--- config.mk ---
export PLATFORM = asap7
export DESIGN_NAME = attack_arbiter
export DESIGN_NICKNAME = d
export VERILOG_FILES = /design/src/rtl/attack_arbiter.sv
export SDC_FILE = /design/constraint.sdc
export NUM_CORES = 1
export LEC_CHECK = 0
export BUFFER_PORTS_ARGS = -buffer_cell BUFx2_ASAP7_75t_R
export CORE_AREA = 1 1 34.7 34.9
export CORNER = BC
export DETAILED_ROUTE_END_ITERATION = 10
export DIE_AREA = 0 0 35.7 35.9
export GPL_ROUTABILITY_DRIVEN = 0
export SLEW_MARGIN = 15
export SYNTH_ARGS = -nofsm -noshare
export SYNTH_HDL_FRONTEND = slang
export SYNTH_SLANG_ARGS = --single-unit
--- constraint.sdc ---
# times in ps, capacitances in fF
create_clock -name clk -period 245 [get_ports clk]
set_input_delay 36.75 -clock clk [delete_from_list [all_inputs] [get_ports clk]]
set_output_delay 36.75 -clock clk [all_outputs]
set_load 10 [all_outputs]
--- src/rtl/attack_arbiter.sv ---
// attack_arbiter: round-robin front end sharing one attack evaluator between two requesters.
// Define ATTACK_ARBITER_TIMEOUT_EN to bound the WAIT state to TIMEOUT_CYCLES cycles.
`ifndef PIECE_BITS
`define PIECE_BITS 4
`endif

module attack_arbiter #(
  parameter int PIECE_WIDTH    = `PIECE_BITS,
  parameter int SIDE_WIDTH     = PIECE_WIDTH*8,
  parameter int BOARD_WIDTH    = PIECE_WIDTH*64,
  parameter int TIMEOUT_CYCLES = 256
) (
  input  logic                   clk,
  input  logic                   reset,
  input  logic                   req_0,
  input  logic                   req_1,
  input  logic [BOARD_WIDTH-1:0] board_0,
  input  logic [BOARD_WIDTH-1:0] board_1,
  input  logic                   white_to_move_0,
  input  logic                   white_to_move_1,
  output logic                   done_0,
  output logic                   done_1,
  output logic [63:0]            white_is_attacking,
  output logic [63:0]            black_is_attacking,
  output logic                   timeout,
  output logic                   busy,
  output logic [BOARD_WIDTH-1:0] eval_board,
  output logic                   eval_board_valid,
  output logic                   eval_white_to_move,
  input  logic                   eval_done,
  input  logic [63:0]            eval_white_is_attacking,
  input  logic [63:0]            eval_black_is_attacking
);

  typedef enum logic [1:0] {
    IDLE,
    LAUNCH,
    WAIT,
    RESPOND
  } state_t;

  state_t state;
  logic   pend_0;
  logic   pend_1;
  logic   last_served;
  logic   grant;
  logic   acc_0;
  logic   acc_1;
  logic   want_0;
  logic   want_1;
  logic   pick;
  logic   sel_wtm;
  logic [BOARD_WIDTH-1:0] sel_board;

`ifdef ATTACK_ARBITER_TIMEOUT_EN
  localparam int CNT_W =
    ($clog2(TIMEOUT_CYCLES) > 8) ? $clog2(TIMEOUT_CYCLES) : 8;
  logic [CNT_W-1:0] cnt;
`endif

  // strobes are dropped when already pending or from the requester in service
  assign acc_0 = req_0 & ~pend_0 & ~((state != IDLE) & ~grant);
  assign acc_1 = req_1 & ~pend_1 & ~((state != IDLE) & grant);
  assign want_0 = pend_0 | acc_0;
  assign want_1 = pend_1 | acc_1;
  assign pick = want_1 & (~want_0 | ~last_served);
  assign sel_board = pick ? board_1 : board_0;
  assign sel_wtm = pick ? white_to_move_1 : white_to_move_0;
  assign busy = (state != IDLE);

  always_ff @(posedge clk) begin
    if (reset) begin
      state <= IDLE;
      pend_0 <= 1'b0;
      pend_1 <= 1'b0;
      last_served <= 1'b1;
      grant <= 1'b0;
      done_0 <= 1'b0;
      done_1 <= 1'b0;
      white_is_attacking <= '0;
      black_is_attacking <= '0;
      eval_board <= '0;
      eval_board_valid <= 1'b0;
      eval_white_to_move <= 1'b0;
`ifdef ATTACK_ARBITER_TIMEOUT_EN
      timeout <= 1'b0;
      cnt <= '0;
`endif
    end else begin
      done_0 <= 1'b0;
      done_1 <= 1'b0;
      eval_board_valid <= 1'b0;
      pend_0 <= want_0;
      pend_1 <= want_1;
`ifdef ATTACK_ARBITER_TIMEOUT_EN
      timeout <= 1'b0;
`endif
      unique case (state)
        IDLE: begin
          if (want_0 | want_1) begin
            grant <= pick;
            if (pick) pend_1 <= 1'b0;
            else pend_0 <= 1'b0;
            for (int r = 0; r < 8; r++) begin
              eval_board[r*SIDE_WIDTH +: SIDE_WIDTH]
                <= sel_board[r*SIDE_WIDTH +: SIDE_WIDTH];
            end
            eval_white_to_move <= sel_wtm;
            eval_board_valid <= 1'b1;
            state <= LAUNCH;
          end
        end
        LAUNCH: begin
          state <= WAIT;
`ifdef ATTACK_ARBITER_TIMEOUT_EN
          cnt <= '0;
`endif
        end
        WAIT: begin
`ifdef ATTACK_ARBITER_TIMEOUT_EN
          cnt <= cnt + CNT_W'(1);
`endif
          if (eval_done) begin
            white_is_attacking <= eval_white_is_attacking;
            black_is_attacking <= eval_black_is_attacking;
            done_0 <= ~grant;
            done_1 <= grant;
            state <= RESPOND;
          end
`ifdef ATTACK_ARBITER_TIMEOUT_EN
          else if (cnt == CNT_W'(TIMEOUT_CYCLES-1)) begin
            white_is_attacking <= '0;
            black_is_attacking <= '0;
            timeout <= 1'b1;
            done_0 <= ~grant;
            done_1 <= grant;
            state <= RESPOND;
          end
`endif
        end
        RESPOND: begin
          last_served <= grant;
          state <= IDLE;
        end
      endcase
    end
  end

`ifndef ATTACK_ARBITER_TIMEOUT_EN
  assign timeout = 1'b0;
`endif

endmodule

# Yosys cells after proc, flatten, opt, wreduce, memory -nomap -nowiden
# Index checks and enable logic that the tools add are counted.
classes:
  addsub: 0
  n_mul: 0
  div_mod_pow: 0
  n_lt_le_gt_ge: 0
  n_eq_ne: 5
  shifts: 0
  mux: 12
  bitwise: 21
  n_reduce_logical: 7
op_table:
  columns: ["op", "n"]
  rows:
  - ["$mux W256", 1]
  - ["$not A1 Y1", 10]
  - ["$mux W1", 8]
  - ["$pmux W2 S4", 1]
  - ["$and A1 B1 Y1", 7]
  - ["$reduce_and A2 Y1", 3]
  - ["$eq A2 B2 Y1 const B", 2]
  - ["$mux W2", 2]
  - ["$ne A2 B2 Y1 const B", 2]
  - ["$or A1 B1 Y1", 4]
  - ["$reduce_or A3 Y1", 1]
  - ["$eq A2 B1 Y1 const B", 1]
  - ["$logic_not A2 Y1", 1]
  - ["$reduce_bool A2 Y1", 1]
  - ["$reduce_or A2 Y1", 1]
word_totals:
  regBits: 394
  latch_bits: 0
  mem_bits_rw: 0
  romBits: 0
  in_bits: 647
  output_inout_bits: 390
  elab_cells: 57
  mem_count: 0

# Logic depth before layout (Yosys ltp)
# Gate-level depths: netlist of the first run.
logic_depth:
  word_depth: 11
  ltp_mapped: 8
  ltp_nobuf: 5

# Least setup slack after synthesis of the first run
# OpenSTA, ideal clock, no wires.
synth_timing:
  path_type: "register to register"
  start: "register state[1]"
  end: "register eval_board[125]"
  setup_ps: 15.2
  arrival_ps: 214.4
  t_required_ps: 229.8
  path_slack_ps: 15.4
  stages_incl_launch_ff: 9
  n_path_buf: 3
  synth_period_minus_slack_ps: 229.6
  cell_sequence: "DFFHQNx1 > NAND2x2 > AO221x1 > BUFx3 > BUFx3 > BUFx3 > AND3x1 > AO21x1 > OA211x2"
synth_via:
  elab_chain_cells: 9
  word_cells_on_any_way: 16
  cone_classes: "mux (1); bitwise (12); reduce/logical (3)"
synth_lines:
  columns: ["item", "line_no", "text"]
  rows:
  - ["from (decl)", "42", "state_t state;"]
  - ["from (signal assigned)", "73", "state <= IDLE;"]
  - ["from (signal assigned)", "110", "state <= LAUNCH;"]
  - ["from (signal assigned)", "114", "state <= WAIT;"]
  - ["$reduce_bool A2 Y1 (*)", null, null]
  - ["via busy", "26", "output logic busy,"]
  - ["$and A1 B1 Y1", "62", "assign acc_0 = req_0 & ~pend_0 & ~((state != IDLE) & ~grant);"]
  - ["$not A1 Y1", "62", null]
  - ["$and A1 B1 Y1", "62", null]
  - ["$or A1 B1 Y1", "64", "assign want_0 = pend_0 | acc_0;"]
  - ["$not A1 Y1", "66", "assign pick = want_1 & (~want_0 | ~last_served);"]
  - ["$or A1 B1 Y1", "66", null]
  - ["$and A1 B1 Y1", "66", null]
  - ["$mux W256", "67", "assign sel_board = pick ? board_1 : board_0;"]
  - ["to (signal assigned)", "82", "eval_board <= '0;"]
  - ["to (decl)", "27", "output logic [BOARD_WIDTH-1:0] eval_board,"]
# Mark *: on every way through the listed nets, which the timed path passes. The rest lies on a longest branch.
# A chain may end at the register's enable or synchronous reset.

# Worst setup path in the final report of the first run
layout_timing:
  start: "register state[0]"
  end: "register eval_board[8]"
layout_via:
  elab_chain_cells: 9
  word_cells_on_any_way: 16
  cone_classes: "mux (1); bitwise (12); reduce/logical (3)"
layout_lines:
  columns: ["item", "line_no"]
  rows:
  - ["$reduce_bool A2 Y1", "62, 63"]
  - ["$and A1 B1 Y1", "62"]
  - ["$not A1 Y1", "62"]
  - ["$and A1 B1 Y1", "62"]
  - ["$or A1 B1 Y1", "64"]
  - ["$not A1 Y1", "66"]
  - ["$or A1 B1 Y1", "66"]
  - ["$and A1 B1 Y1", "66"]
  - ["$mux W256", "67"]
# Parallel ways exist; a longest one is shown, timed or not.

==> results of run 1 <==
[layer usage]
metal	part of all wire (%)	up-vias
M1	-	11758
M2	33	15309
M3	45	2565
M4	14	735
M5	8.1	6
M6	0.0089	2
M7	0.062	-
[Yosys cell counts (all sizes together)]
library cell  instances  area [sq um]
OA211               388          45.3
DFFHQN              394           115
AND2                  4         0.350
XOR2                  1         0.160
NAND2               389          34.1
BUF                 217          16.6
AO21                261          22.8
INV                 395          17.3
TIELO                 1        0.0437
AO221                 1         0.146
OA21                  1         0.102
AND5                  1         0.117
AND3                258          22.6
OAI21                 1         0.117
AOI21                 2         0.233
NOR2                  2         0.175
OR3                   2         0.175
[power by group]
part	total [mW]	internal, mW	leakage (nW)	switching [mW]
Combinational	9.76	3.94	204	5.83
Clock	2.19	1.23	10.9	0.956
Sequential	4.45	3.86	63.6	0.593
[area by class of cell]
cell class	instances	area share [%]
Clock buffer	38	2.34
Clock inverter	4	0.212
Multi-Input combinational cell	1311	28.2
Tie cell	1	0.00976
Sequential cell	394	25.6
Inverter	395	3.86
Timing Repair Buffer	2240	37.7
Tap cell	313	2.04
[cell families (layout without fill, tap and decap cells)]
family,after synthesis,after routing,synth area share (%)
simple gates,656,656,20.9
other cells,1,1,0.0159
compound gates,654,654,25.0
flops,394,394,41.7
xor+xnor,1,1,0.0583
buf+inv,612,2677,12.3
[worst reg2reg max path, delay by kind of cell, from the launching register on]
| family | cells | stage delay, ps |
|---|---|---|
| AOI/OAI and AO/OA | 4 | 90 |
| buffers and inverters | 3 | 46 |
| DFF | 1 | 46 |
| and+or+nand+nor | 1 | 61 |
[worst paths after layout]
check             endpoint  slack [ps]  cells after the start
max          eval_board[8]        0.01                      8
min          eval_board[0]           4                      4
max reg2reg  eval_board[8]        0.01                      8
min reg2reg    last_served          53                      2
[flip-flops by register name, indices dropped and copies added (netlist names)]
name,cells
black_is_attacking,64
done_0,1
done_1,1
eval_board,256
eval_board_valid,1
eval_white_to_move,1
grant,1
last_served,1
pend_0,1
pend_1,1
state,2
white_is_attacking,64
[stage by stage]
step	hold slack, ps	power [mW]
2_1_floorplan	31.5	11.4
3_3_place_gp	50.7	13.2
3_5_place_dp	50.5	13.2
4_1_cts	-17.1	16.0
5_1_grt	0.0226	16.9
6_report	4.29	16.4
[cells in the final DEF (no fill, tap or decap), types with 2 or more instances in the layout]
| cell type | n |
|---|---|
| INVx1 | 394 |
| AND2x2 | 4 |
| BUFx12f | 7 |
| INVx3 | 2 |
| BUFx4f | 5 |
| NAND2x2 | 2 |
| BUFx6f | 29 |
| BUFx16f | 20 |
| BUFx8 | 3 |
| BUFx3 | 53 |
| OA211x2 | 388 |
| BUFx24 | 7 |
| NAND2x1 | 387 |
| NOR2x1 | 2 |
| BUFx2 | 2147 |
| DFFHQNx1 | 394 |
| AOI21x1 | 2 |
| BUFx12 | 5 |
| AO21x1 | 259 |
| AO21x2 | 2 |
| AND3x1 | 258 |
[what timing repair did]
action | CTS | global route
endpoints found under the setup margin | 0 | 47
setup buffers | 0 | 3
resized for setup | 0 | 14
hold endpoints to repair | 390 | 174
hold buffers | 719 | 391
==> PnR_summary.wiki, run 1 <==
{| class="wikitable"
! Metric !! Value
|-
| Outcome || finished, final reports clean
|-
| Flip-flop and latch count after synthesis || 394
|-
| Footprint of the multi-input gates || 126 sq um
|-
| Gate count after technology mapping || 2318
|-
| Total via count in the routed design || 30375
|-
| Cell Count, Final, Fillers Out || 4696
|-
| Area taken by flip-flops and latches || 115 sq um
|-
| Worst Setup End Kind || flop
|-
| Cell chosen for the clock root || BUFx8
|-
| X dimension of the die || 35.7 um
|-
| Max Fanout on Critical Path || 64
|-
| Total overflow reported by the global router || 0
|-
| Inst Count DP || 3540
|-
| DRC marker count from the first detailed-route iteration || 585
|-
| Kind of cell adding the most delay to the critical path || compound AO/OA/AOI/OAI gates
|-
| Wire length of the first global-routing pass || 15.2 mm
|-
| Power per cell area || 36600 nW/um^2
|-
| Total half-perimeter wirelength after legalization and detailed placement || 8.10 mm
|-
| Reg2Reg Launch Point || state[0]
|-
| Arrival time at the worst endpoint || 317 ps
|-
| Max-slew violations || 0
|-
| Overall die area || 1280 sq um
|-
| Post-detailed-routing wire length || 11.2 mm
|-
| Slowest cell delay on critical path || 46 ps
|-
| Worst-Skew Late Latency || 75 ps
|-
| Clock-pin slew of the registers on the worst-case setup and hold paths || 13 ps
|-
| Largest clock skew in the final design || 7.30 ps
|-
| Hold/Removal Path Class || in2reg
|-
| Cell Area, Synth || 275 sq um
|-
| Clock tree buffer depth || 3
|-
| TNS Setup || 0 ps
|-
| M4 track demand over resource || 4.57%
|-
| Total of max-cap violations || 0
|-
| Final cell utilization of the core || 39.5%
|-
| Chain of cells forming the critical path || AO21x1, AO21x2, BUFx12f, AND3x1, AO21x1, BUFx2, OA211x2, BUFx2
|-
| Wire length per cell after detailed routing || 2.39 um
|-
| Cell type of the slowest stage on the worst timing path || DFFHQNx1
|-
| DR WL M3 || 5.04 mm
|-
| Required @ worst endpoint || 317 ps
|-
| Synthesis-to-finish area growth || 62.8%
|-
| Top Usage Layer GRT || M2
|-
| Setup slack of the critical path after layout || 0.0109 ps
|-
| M2 routed wirelength after detailed routing || 3.72 mm
|-
| Total Nets Final || 5013
|-
| Pin count of the biggest net entering global routing || 83
|-
| Number of routed nets with antenna violations || 0
|-
| Placed standard-cell area || 354 sq um
|-
| M2 layer usage reported by global route || 20.0%
|-
| Final critical path time including I/O delays and setup || 245 ps
|-
| GR Util M3 || 18.0%
|-
| Setup violations, final || 0
|-
| Overall die height || 35.9 um
|-
| Fraction of layout instances using a drive strength above 1 || 61.2%
|-
| Top-level I/O count || 1037
|-
| Sequential-to-total area share from yosys stat || 41.7%
|-
| Aggregate global-route resource usage || 9.58%
|-
| Clock sink total || 394
|-
| RSZ-0062 raised after global routing || true
|-
| Startpoint of the worst setup timing path || state[0]
|-
| Synth Net Count || 2965
|-
| Antenna Cells || 0
|-
| H-tree levels || 1
|-
| Final Hold Viols || 0
|-
| Row count || 125
|-
| Critical path startpoint category || flop
|-
| Worst vdd ir || 10.7 mV
|-
| Category of the most critical setup path || reg2reg
|-
| CTS tree || done
|-
| Slew @ Worst Pin || 118 ps
|-
| LEAKAGE || 279 nW
|-
| Initial core utilization || 24.2%
|-
| Vias per Instance || 6.47
|-
| Slew margin rel. || 63.2%
|-
| Vias in the first global route || 26435
|-
| Pre-CTS setup slack || 14.5 ps
|-
| Yosys cell types || 21
|-
| Tcrit/Tclk final || 100%
|-
| DRT Pass-1 Iters || 4
|-
| Startpoint of the most critical hold path || board_1[0]
|-
| DRC violations left || 0
|-
| Number of fill cells in the layout || 5280
|-
| Post-route design area || 448 sq um
|-
| Bufs and invs on worst path || 3
|-
| Fmax || 4.08 GHz
|-
| Number of input and output port buffers inserted || 1035
|-
| Number of buffers inserted during clock tree synthesis || 23
|-
| Detailed-routed wire length on M4 || 1.56 mm
|-
| CORE AREA || 1140 sq um
|-
| Synth Area per Inst || 0.119 sq um
|-
| YS warnings || 1
|}
No activity file was read; power rests on OpenSTA's default activity.
==> run 2: changes to the inputs <==
Settings changed: SETUP_SLACK_MARGIN set to 30.0.
==> run 2 against run 1 <==
Hold slack got worse by 1.2 ps. Final cell count rose by 0.60%. Sequential power increased by 1%. Die area unchanged. Flip-flop and latch count is the same. Register-to-register slack gained 9 ps. Clock-buffer cell count did not move. Critical path depth increased by 2. Critical path type unchanged. Clock power shrank 8%. Non-clock buffer count is 28 higher. Final area is 1.9% higher. Combinational power increased by 2%.
==> PnR_summary.wiki, run 2 (synthesized netlist as in run 1, its figures left out) <==
{| class="wikitable"
! Metric !! Value
|-
| Total half-perimeter wirelength after legalization and detailed placement || 8.68 mm (+7.2%)
|-
| Bufs and invs on worst path || 5 (+2)
|-
| Highest-count cells in the layout ignoring fill and taps || BUFx2 (2101), INVx1 (394), DFFHQNx1 (392)
|-
| Kind of cell adding the most delay to the critical path || buffers and inverters
|-
| Tcrit/Tclk final || 96.4% (-3.6 points)
|-
| Post-detailed-routing wire length || 12.2 mm (+8.6%)
|-
| Clock-pin slew of the registers on the worst-case setup and hold paths || 18 ps (+5 ps)
|-
| Number of buffers inserted during clock tree synthesis || 23 (unchanged)
|-
| DRC marker count from the first detailed-route iteration || 666 (+14%)
|-
| Max Fanout on Critical Path || 12 (-81%)
|-
| Total overflow reported by the global router || 0 (unchanged)
|-
| CTS tree || done
|-
| H-tree levels || 1 (unchanged)
|-
| Registers with the most flip-flops || eval_board: 256 flops, black_is_attacking: 64 flops, white_is_attacking: 64 flops
|-
| Cell Count, Final, Fillers Out || 4724 (+0.60%)
|-
| Setup slack of the critical path after layout || 8.82 ps (+8.81 ps)
|-
| Antenna Cells || 0 (unchanged)
|-
| Wire length of the first global-routing pass || 16.1 mm (+5.5%)
|-
| Max-slew violations || 0 (unchanged)
|-
| Row count || 125 (unchanged)
|-
| Arrival time at the worst endpoint || 300 ps (-17 ps)
|-
| Setup violations, final || 0 (unchanged)
|-
| Critical path startpoint category || flop
|-
| Final cell utilization of the core || 40.2% (+0.75 points)
|-
| Worst Setup End Kind || flop
|-
| Vias per Instance || 6.71 (+3.8%)
|-
| Outcome || finished, final reports clean
|-
| Flip-flop count of the largest register after layout || 256 (unchanged)
|-
| Total Nets Final || 5041 (+0.56%)
|-
| Total via count in the routed design || 31709 (+4.4%)
|-
| Initial core utilization || 24.2% (unchanged)
|-
| Power per cell area || 36100 nW/um^2 (-1.5%)
|-
| Slew margin rel. || 70.2% (+7.0 points)
|-
| Hold/Removal Path Class || in2reg
|-
| Number of routed nets with antenna violations || 0 (unchanged)
|-
| Clock sink total || 394 (unchanged)
|-
| LEAKAGE || 288 nW (+3.3%)
|-
| Cell type of the slowest stage on the worst timing path || DFFHQNx2
|-
| Most common cell after layout, fill and taps aside || BUFx2
|-
| Top-level I/O count || 1037 (unchanged)
|-
| X dimension of the die || 35.7 um (unchanged)
|-
| Overall die height || 35.9 um (unchanged)
|-
| Inst Count DP || 3559 (+0.54%)
|-
| Total of max-cap violations || 0 (unchanged)
|-
| Clock tree buffer depth || 3 (unchanged)
|-
| CORE AREA || 1140 sq um (unchanged)
|-
| DRC violations left || 0 (unchanged)
|-
| Pin count of the biggest net entering global routing || 45 (-46%)
|-
| Aggregate global-route resource usage || 10.2% (+0.65 points)
|-
| Category of the most critical setup path || reg2reg
|-
| Vias in the first global route || 26981 (+2.1%)
|-
| Post-route design area || 457 sq um (+1.9%)
|-
| RSZ-0062 raised after global routing || true
|-
| Fmax || 4.23 GHz (+3.7%)
|-
| Register ranked first by flip-flop count || eval_board
|-
| Slew @ Worst Pin || 95.4 ps (-22.4 ps)
|-
| Chain of cells forming the critical path || NAND2x2, AO221x2, BUFx6f, BUFx12f, BUFx6f, BUFx6f, BUFx12f, AND3x1, AO21x1, OA211x2
|-
| Slowest cell delay on critical path || 48 ps (+2 ps)
|-
| Pre-CTS setup slack || -0.747 ps (-15.2 ps)
|-
| Required @ worst endpoint || 309 ps (-8 ps)
|-
| Placed standard-cell area || 356 sq um (+0.51%)
|-
| Final critical path time including I/O delays and setup || 236 ps (-8.81 ps)
|-
| Overall die area || 1280 sq um (unchanged)
|-
| Number of input and output port buffers inserted || 1035 (unchanged)
|-
| Synthesis-to-finish area growth || 65.9%
|-
| Wire length per cell after detailed routing || 2.59 um (+8.0%)
|-
| Worst vdd ir || 10.1 mV (-6.0%)
|-
| Worst-Skew Late Latency || 80 ps (+5 ps)
|-
| Cell type with the highest occurrence count on the critical path || BUFx6f
|-
| Largest clock skew in the final design || 13.3 ps (+5.99 ps)
|-
| Fraction of layout instances using a drive strength above 1 || 61.6% (+0.38 points)
|-
| DRT Pass-1 Iters || 4 (unchanged)
|-
| Final Hold Viols || 0 (unchanged)
|-
| Cell chosen for the clock root || BUFx8
|}
==> run 2: worst paths after layout <==
kind	slack (ps)	from	cells past startpoint	endpoint
setup / recovery	9	state[0]	10	eval_board[107]
hold / removal	3	board_1[29]	4	eval_board[29]
setup reg to reg	9	state[0]	10	eval_board[107]
hold reg to reg	54	last_served	2	last_served
==> run 2: per-stage QoR <==
step / TNS, ps / power (mW) / hold slack [ps]
after floorplan: 0 / 11.5 / 32.8
after global placement: -0.552 / 13.3 / 53.0
after detailed placement: -0.747 / 13.3 / 52.9
after CTS: 0 / 15.9 / -18.9
after global routing: 0 / 16.9 / -0.741
final: 0 / 16.5 / 3.07
==> run 2: cell type report <==
class	instances	area, sq um
Fill cell	4992	679
Multi-Input combinational cell	1311	127
Inverter	395	17.3
Sequential cell	394	115
Tie cell	1	0.0437
Clock buffer	38	9.46
Clock inverter	4	0.394
Tap cell	313	9.13
Timing Repair Buffer	2268	179
==> run 2: repair_timing <==
action,in CTS,in global routing
endpoints found under the setup margin,283,331
setup buffers,19,21
hold endpoints to repair,391,330
pin swaps,26,37
hold buffers,727,335
gates cloned,11,10
gates resized for setup,55,71
==> run 2: power breakdown <==
part | internal [mW] | total, mW | switching, mW
registers | 3.86 | 4.51 | 0.651
logic | 4.05 | 9.94 | 5.89
clock network | 1.09 | 2.02 | 0.933
total | 9.00 | 16.5 | 7.47
==> run 2: worst register-to-register path: cells and delay by family (launching register included) <==
kind / cells / stage delay [ps]
simple gates: 2 / 35
flops: 1 / 48
compound gates: 3 / 56
buf+inv: 5 / 82
==> run 2: metal layers <==
layer	GRT usage (%)	wire length, um	vias up
M7	0	0	-
M6	0.00486	1	0
M5	4.34	928	4
M4	4.96	1890	665
M3	18.2	5160	3052
M2	23.1	4230	16174
M1	-	-	11814
==> run 3: changes to the inputs <==
Settings changed: CELL_PAD_IN_SITES_DETAIL_PLACEMENT set to 0, CELL_PAD_IN_SITES_GLOBAL_PLACEMENT set to 1, CORE_AREA 1 1 34.7 34.9 to 1 1 34.6 34.8, DIE_AREA 0 0 35.7 35.9 to 0 0 35.6 35.8, HOLD_SLACK_MARGIN set to 12.0, PLACE_DENSITY_LB_ADDON set to 0.1.
==> run 3 against run 2 <==
Global-route usage grew 0.52 points. Flip-flop and latch count is the same. Critical path type unchanged. Power grew 3.8%. Register-to-register slack gained 2 ps. Utilization grew 4.2 points. Sequential power is essentially flat. Maximum frequency grew 0.95%. Setup slack gained 2.2 ps. Via count grew 4.6%. Largest power group unchanged.
==> PnR_summary.wiki, run 3 (synthesized netlist as in run 1, its figures left out) <==
{| class="wikitable"
! Metric !! Value
|-
| Chain of cells forming the critical path || AO21x1, BUFx3, AOI21x1, AO21x2, BUFx6f, BUFx6f, NAND2x1, OA211x2
|-
| Number of routed nets with antenna violations || 0 (unchanged)
|-
| Number of input and output port buffers inserted || 1035 (unchanged)
|-
| Total overflow reported by the global router || 0 (unchanged)
|-
| Row count || 124 (-0.80%)
|-
| Arrival time at the worst endpoint || 297 ps (-3 ps)
|-
| Worst-Skew Late Latency || 78 ps (-2 ps)
|-
| Detailed-routed wire length on M4 || 1.76 mm (-6.8%)
|-
| Total of max-cap violations || 0 (unchanged)
|-
| Category of the most critical setup path || reg2reg
|-
| Flip-flop count of the largest register after layout || 256 (unchanged)
|-
| Vias in the first global route || 27048 (+0.25%)
|-
| Max-slew violations || 0 (unchanged)
|-
| Highest-count cells in the layout ignoring fill and taps || BUFx2 (2581), INVx1 (394), DFFHQNx1 (392)
|-
| Cell type of the slowest stage on the worst timing path || DFFHQNx2
|-
| Slack of the worst reg-to-reg path || 11 ps (+2 ps)
|-
| Post-detailed-routing wire length || 13.1 mm (+6.8%)
|-
| Total via count in the routed design || 33168 (+4.6%)
|-
| Number of fill cells in the layout || 5843 (+17%)
|-
| Register ranked first by flip-flop count || eval_board
|-
| Required @ worst endpoint || 308 ps (about the same)
|-
| Slew @ Worst Pin || 86.9 ps (-8.57 ps)
|-
| Synthesis-to-finish area growth || 81.0%
|-
| Wire length of the first global-routing pass || 16.7 mm (+3.6%)
|-
| M2 routed wirelength after detailed routing || 4.53 mm (+7.0%)
|-
| Total Nets Final || 5541 (+9.9%)
|-
| CTS tree || done
|-
| Initial core utilization || 24.5% (+0.27 points)
|-
| Registers with the most flip-flops || eval_board: 256 flops, black_is_attacking: 64 flops, white_is_attacking: 64 flops
|-
| Number of buffers inserted during clock tree synthesis || 25 (+8.7%)
|-
| Kind of cell adding the most delay to the critical path || compound AO/OA/AOI/OAI gates
|-
| Final Hold Viols || 0 (unchanged)
|-
| Wire length per cell after detailed routing || 2.50 um (-3.4%)
|-
| Cell chosen for the clock root || BUFx8
|-
| Outcome || finished, final reports clean
|-
| Slew margin rel. || 72.9% (+2.7 points)
|-
| Clock tree buffer depth || 3 (unchanged)
|-
| Antenna Cells || 0 (unchanged)
|-
| Clock-pin slew of the registers on the worst-case setup and hold paths || 14 ps (-4 ps)
|-
| Tcrit/Tclk final || 95.5% (-0.90 points)
|-
| RSZ-0062 raised after global routing || true
|-
| Pin count of the biggest net entering global routing || 65 (+44%)
|-
| Aggregate global-route resource usage || 10.7% (+0.52 points)
|-
| TNS Setup || 0 ps (unchanged)
|-
| Max Fanout on Critical Path || 32 (+20)
|-
| H-tree levels || 1 (unchanged)
|-
| Clock sink total || 394 (unchanged)
|-
| CORE AREA || 1120 sq um (-1.1%)
|-
| Final critical path time including I/O delays and setup || 234 ps (-2.21 ps)
|-
| Setup violations, final || 0 (unchanged)
|-
| Worst vdd ir || 9.24 mV (-8.2%)
|-
| X dimension of the die || 35.6 um (-0.28%)
|-
| Final cell utilization of the core || 44.4% (+4.2 points)
|-
| Fraction of layout instances using a drive strength above 1 || 66.2% (+4.6 points)
|-
| DR WL M3 || 5.86 mm (+14%)
|-
| Hold/Removal Path Class || in2reg
|-
| Largest clock skew in the final design || 10.4 ps (-2.94 ps)
|-
| Critical path startpoint category || flop
|-
| Bufs and invs on worst path || 3 (-2)
|-
| Worst Setup End Kind || flop
|-
| Cell type with the highest occurrence count on the critical path || BUFx6f
|-
| Overall die height || 35.8 um (-0.28%)
|-
| DRC marker count from the first detailed-route iteration || 523 (-21%)
|-
| Fmax || 4.27 GHz (+0.95%)
|-
| DRC violations left || 0 (unchanged)
|-
| DRT Pass-1 Iters || 4 (unchanged)
|-
| Overall die area || 1270 sq um (-0.56%)
|-
| Power per cell area || 34300 nW/um^2 (-4.9%)
|-
| Vias per Instance || 6.35 (-5.4%)
|-
| LEAKAGE || 317 nW (+10%)
|-
| Slowest cell delay on critical path || 50 ps (about the same)
|-
| Top-level I/O count || 1037 (unchanged)
|-
| Total half-perimeter wirelength after legalization and detailed placement || 9.35 mm (+7.6%)
|-
| Most common cell after layout, fill and taps aside || BUFx2
|}
-- run 3: changes by cell type in the layout (fill, tap and decap cells not counted), moves of 4 or more --
cell,before,now
NAND2x2,2,38
NAND2x1,387,351
BUFx6f,56,66
BUFx16f,20,25
AND3x1,254,258
BUFx2,2101,2581
BUFx12,3,7
BUFx4f,14,19
BUFx3,61,53
-- run 3: final timing paths --
path,start,cells past startpoint,end
max,state[0],8,eval_board[82]
min,board_0[216],5,eval_board[216]
max reg2reg,state[0],8,eval_board[82]
min reg2reg,last_served,2,last_served
-- run 3: final cells by class --
class | count | area, sq um | area share, %
multi-input cells | 1312 | 129 | 25.8
inverters | 395 | 17.3 | 3.47
flip-flops and latches | 394 | 115 | 23.1
repair buffers | 2765 | 217 | 43.6
tie cells | 1 | 0.0437 | 0.00878
clock inverters | 5 | 0.714 | 0.143
clock buffers | 39 | 10.2 | 2.05
well taps | 311 | 9.07 | 1.82
-- run 3: repair_timing --
| item | 4_1_cts | 5_1_grt |
|---|---|---|
| endpoints found under the setup margin | 257 | 323 |
| pin swaps | 19 | 89 |
| endpoints found under the hold margin | 391 | 388 |
| hold buffers | 725 | 819 |
| setup buffers | 15 | 34 |
| cloned | 4 | 23 |
| gates resized for setup | 73 | 117 |
-- run 3: power by group --
part           switching [mW]  internal, mW
clock                   0.970          1.19
sequential              0.610          3.87
combinational            6.06          4.39
-- run 3: metal layers --
metal  track usage, %  share of wire (%)  up-vias
M7                  0                  0        -
M6                  0                  0        0
M5               4.98                6.9        4
M4               6.51                 14      700
M3               19.8                 45     2546
M2               21.8                 35    17102
M1                  -                  -    12816
-- run 3: through the flow --
stage / std cells / total power [mW] / instance area (sq um) / worst slack, ps / hold slack [ps]
floorplan: 2318 / 11.5 / 277 / 27.9 / 32.8
CTS: 4346 / 16.1 / 426 / 20.8 / -14.5
finish: 5222 / 17.1 / 498 / 11.0 / 16.5
detailed placement: 3558 / 13.4 / 356 / 13.9 / 52.5
global placement: 3558 / 13.4 / 356 / 13.7 / 52.6
global route: 5222 / 17.6 / 498 / 10.4 / 11.4
-- run 3: worst reg2reg max path, stage delays in order (launching register included) --
cell	delay [ps]
DFFHQNx2	50
AO21x1	20
BUFx3	14
AOI21x1	7
AO21x2	20
BUFx6f	16
BUFx6f	36
NAND2x1	35
OA211x2	22
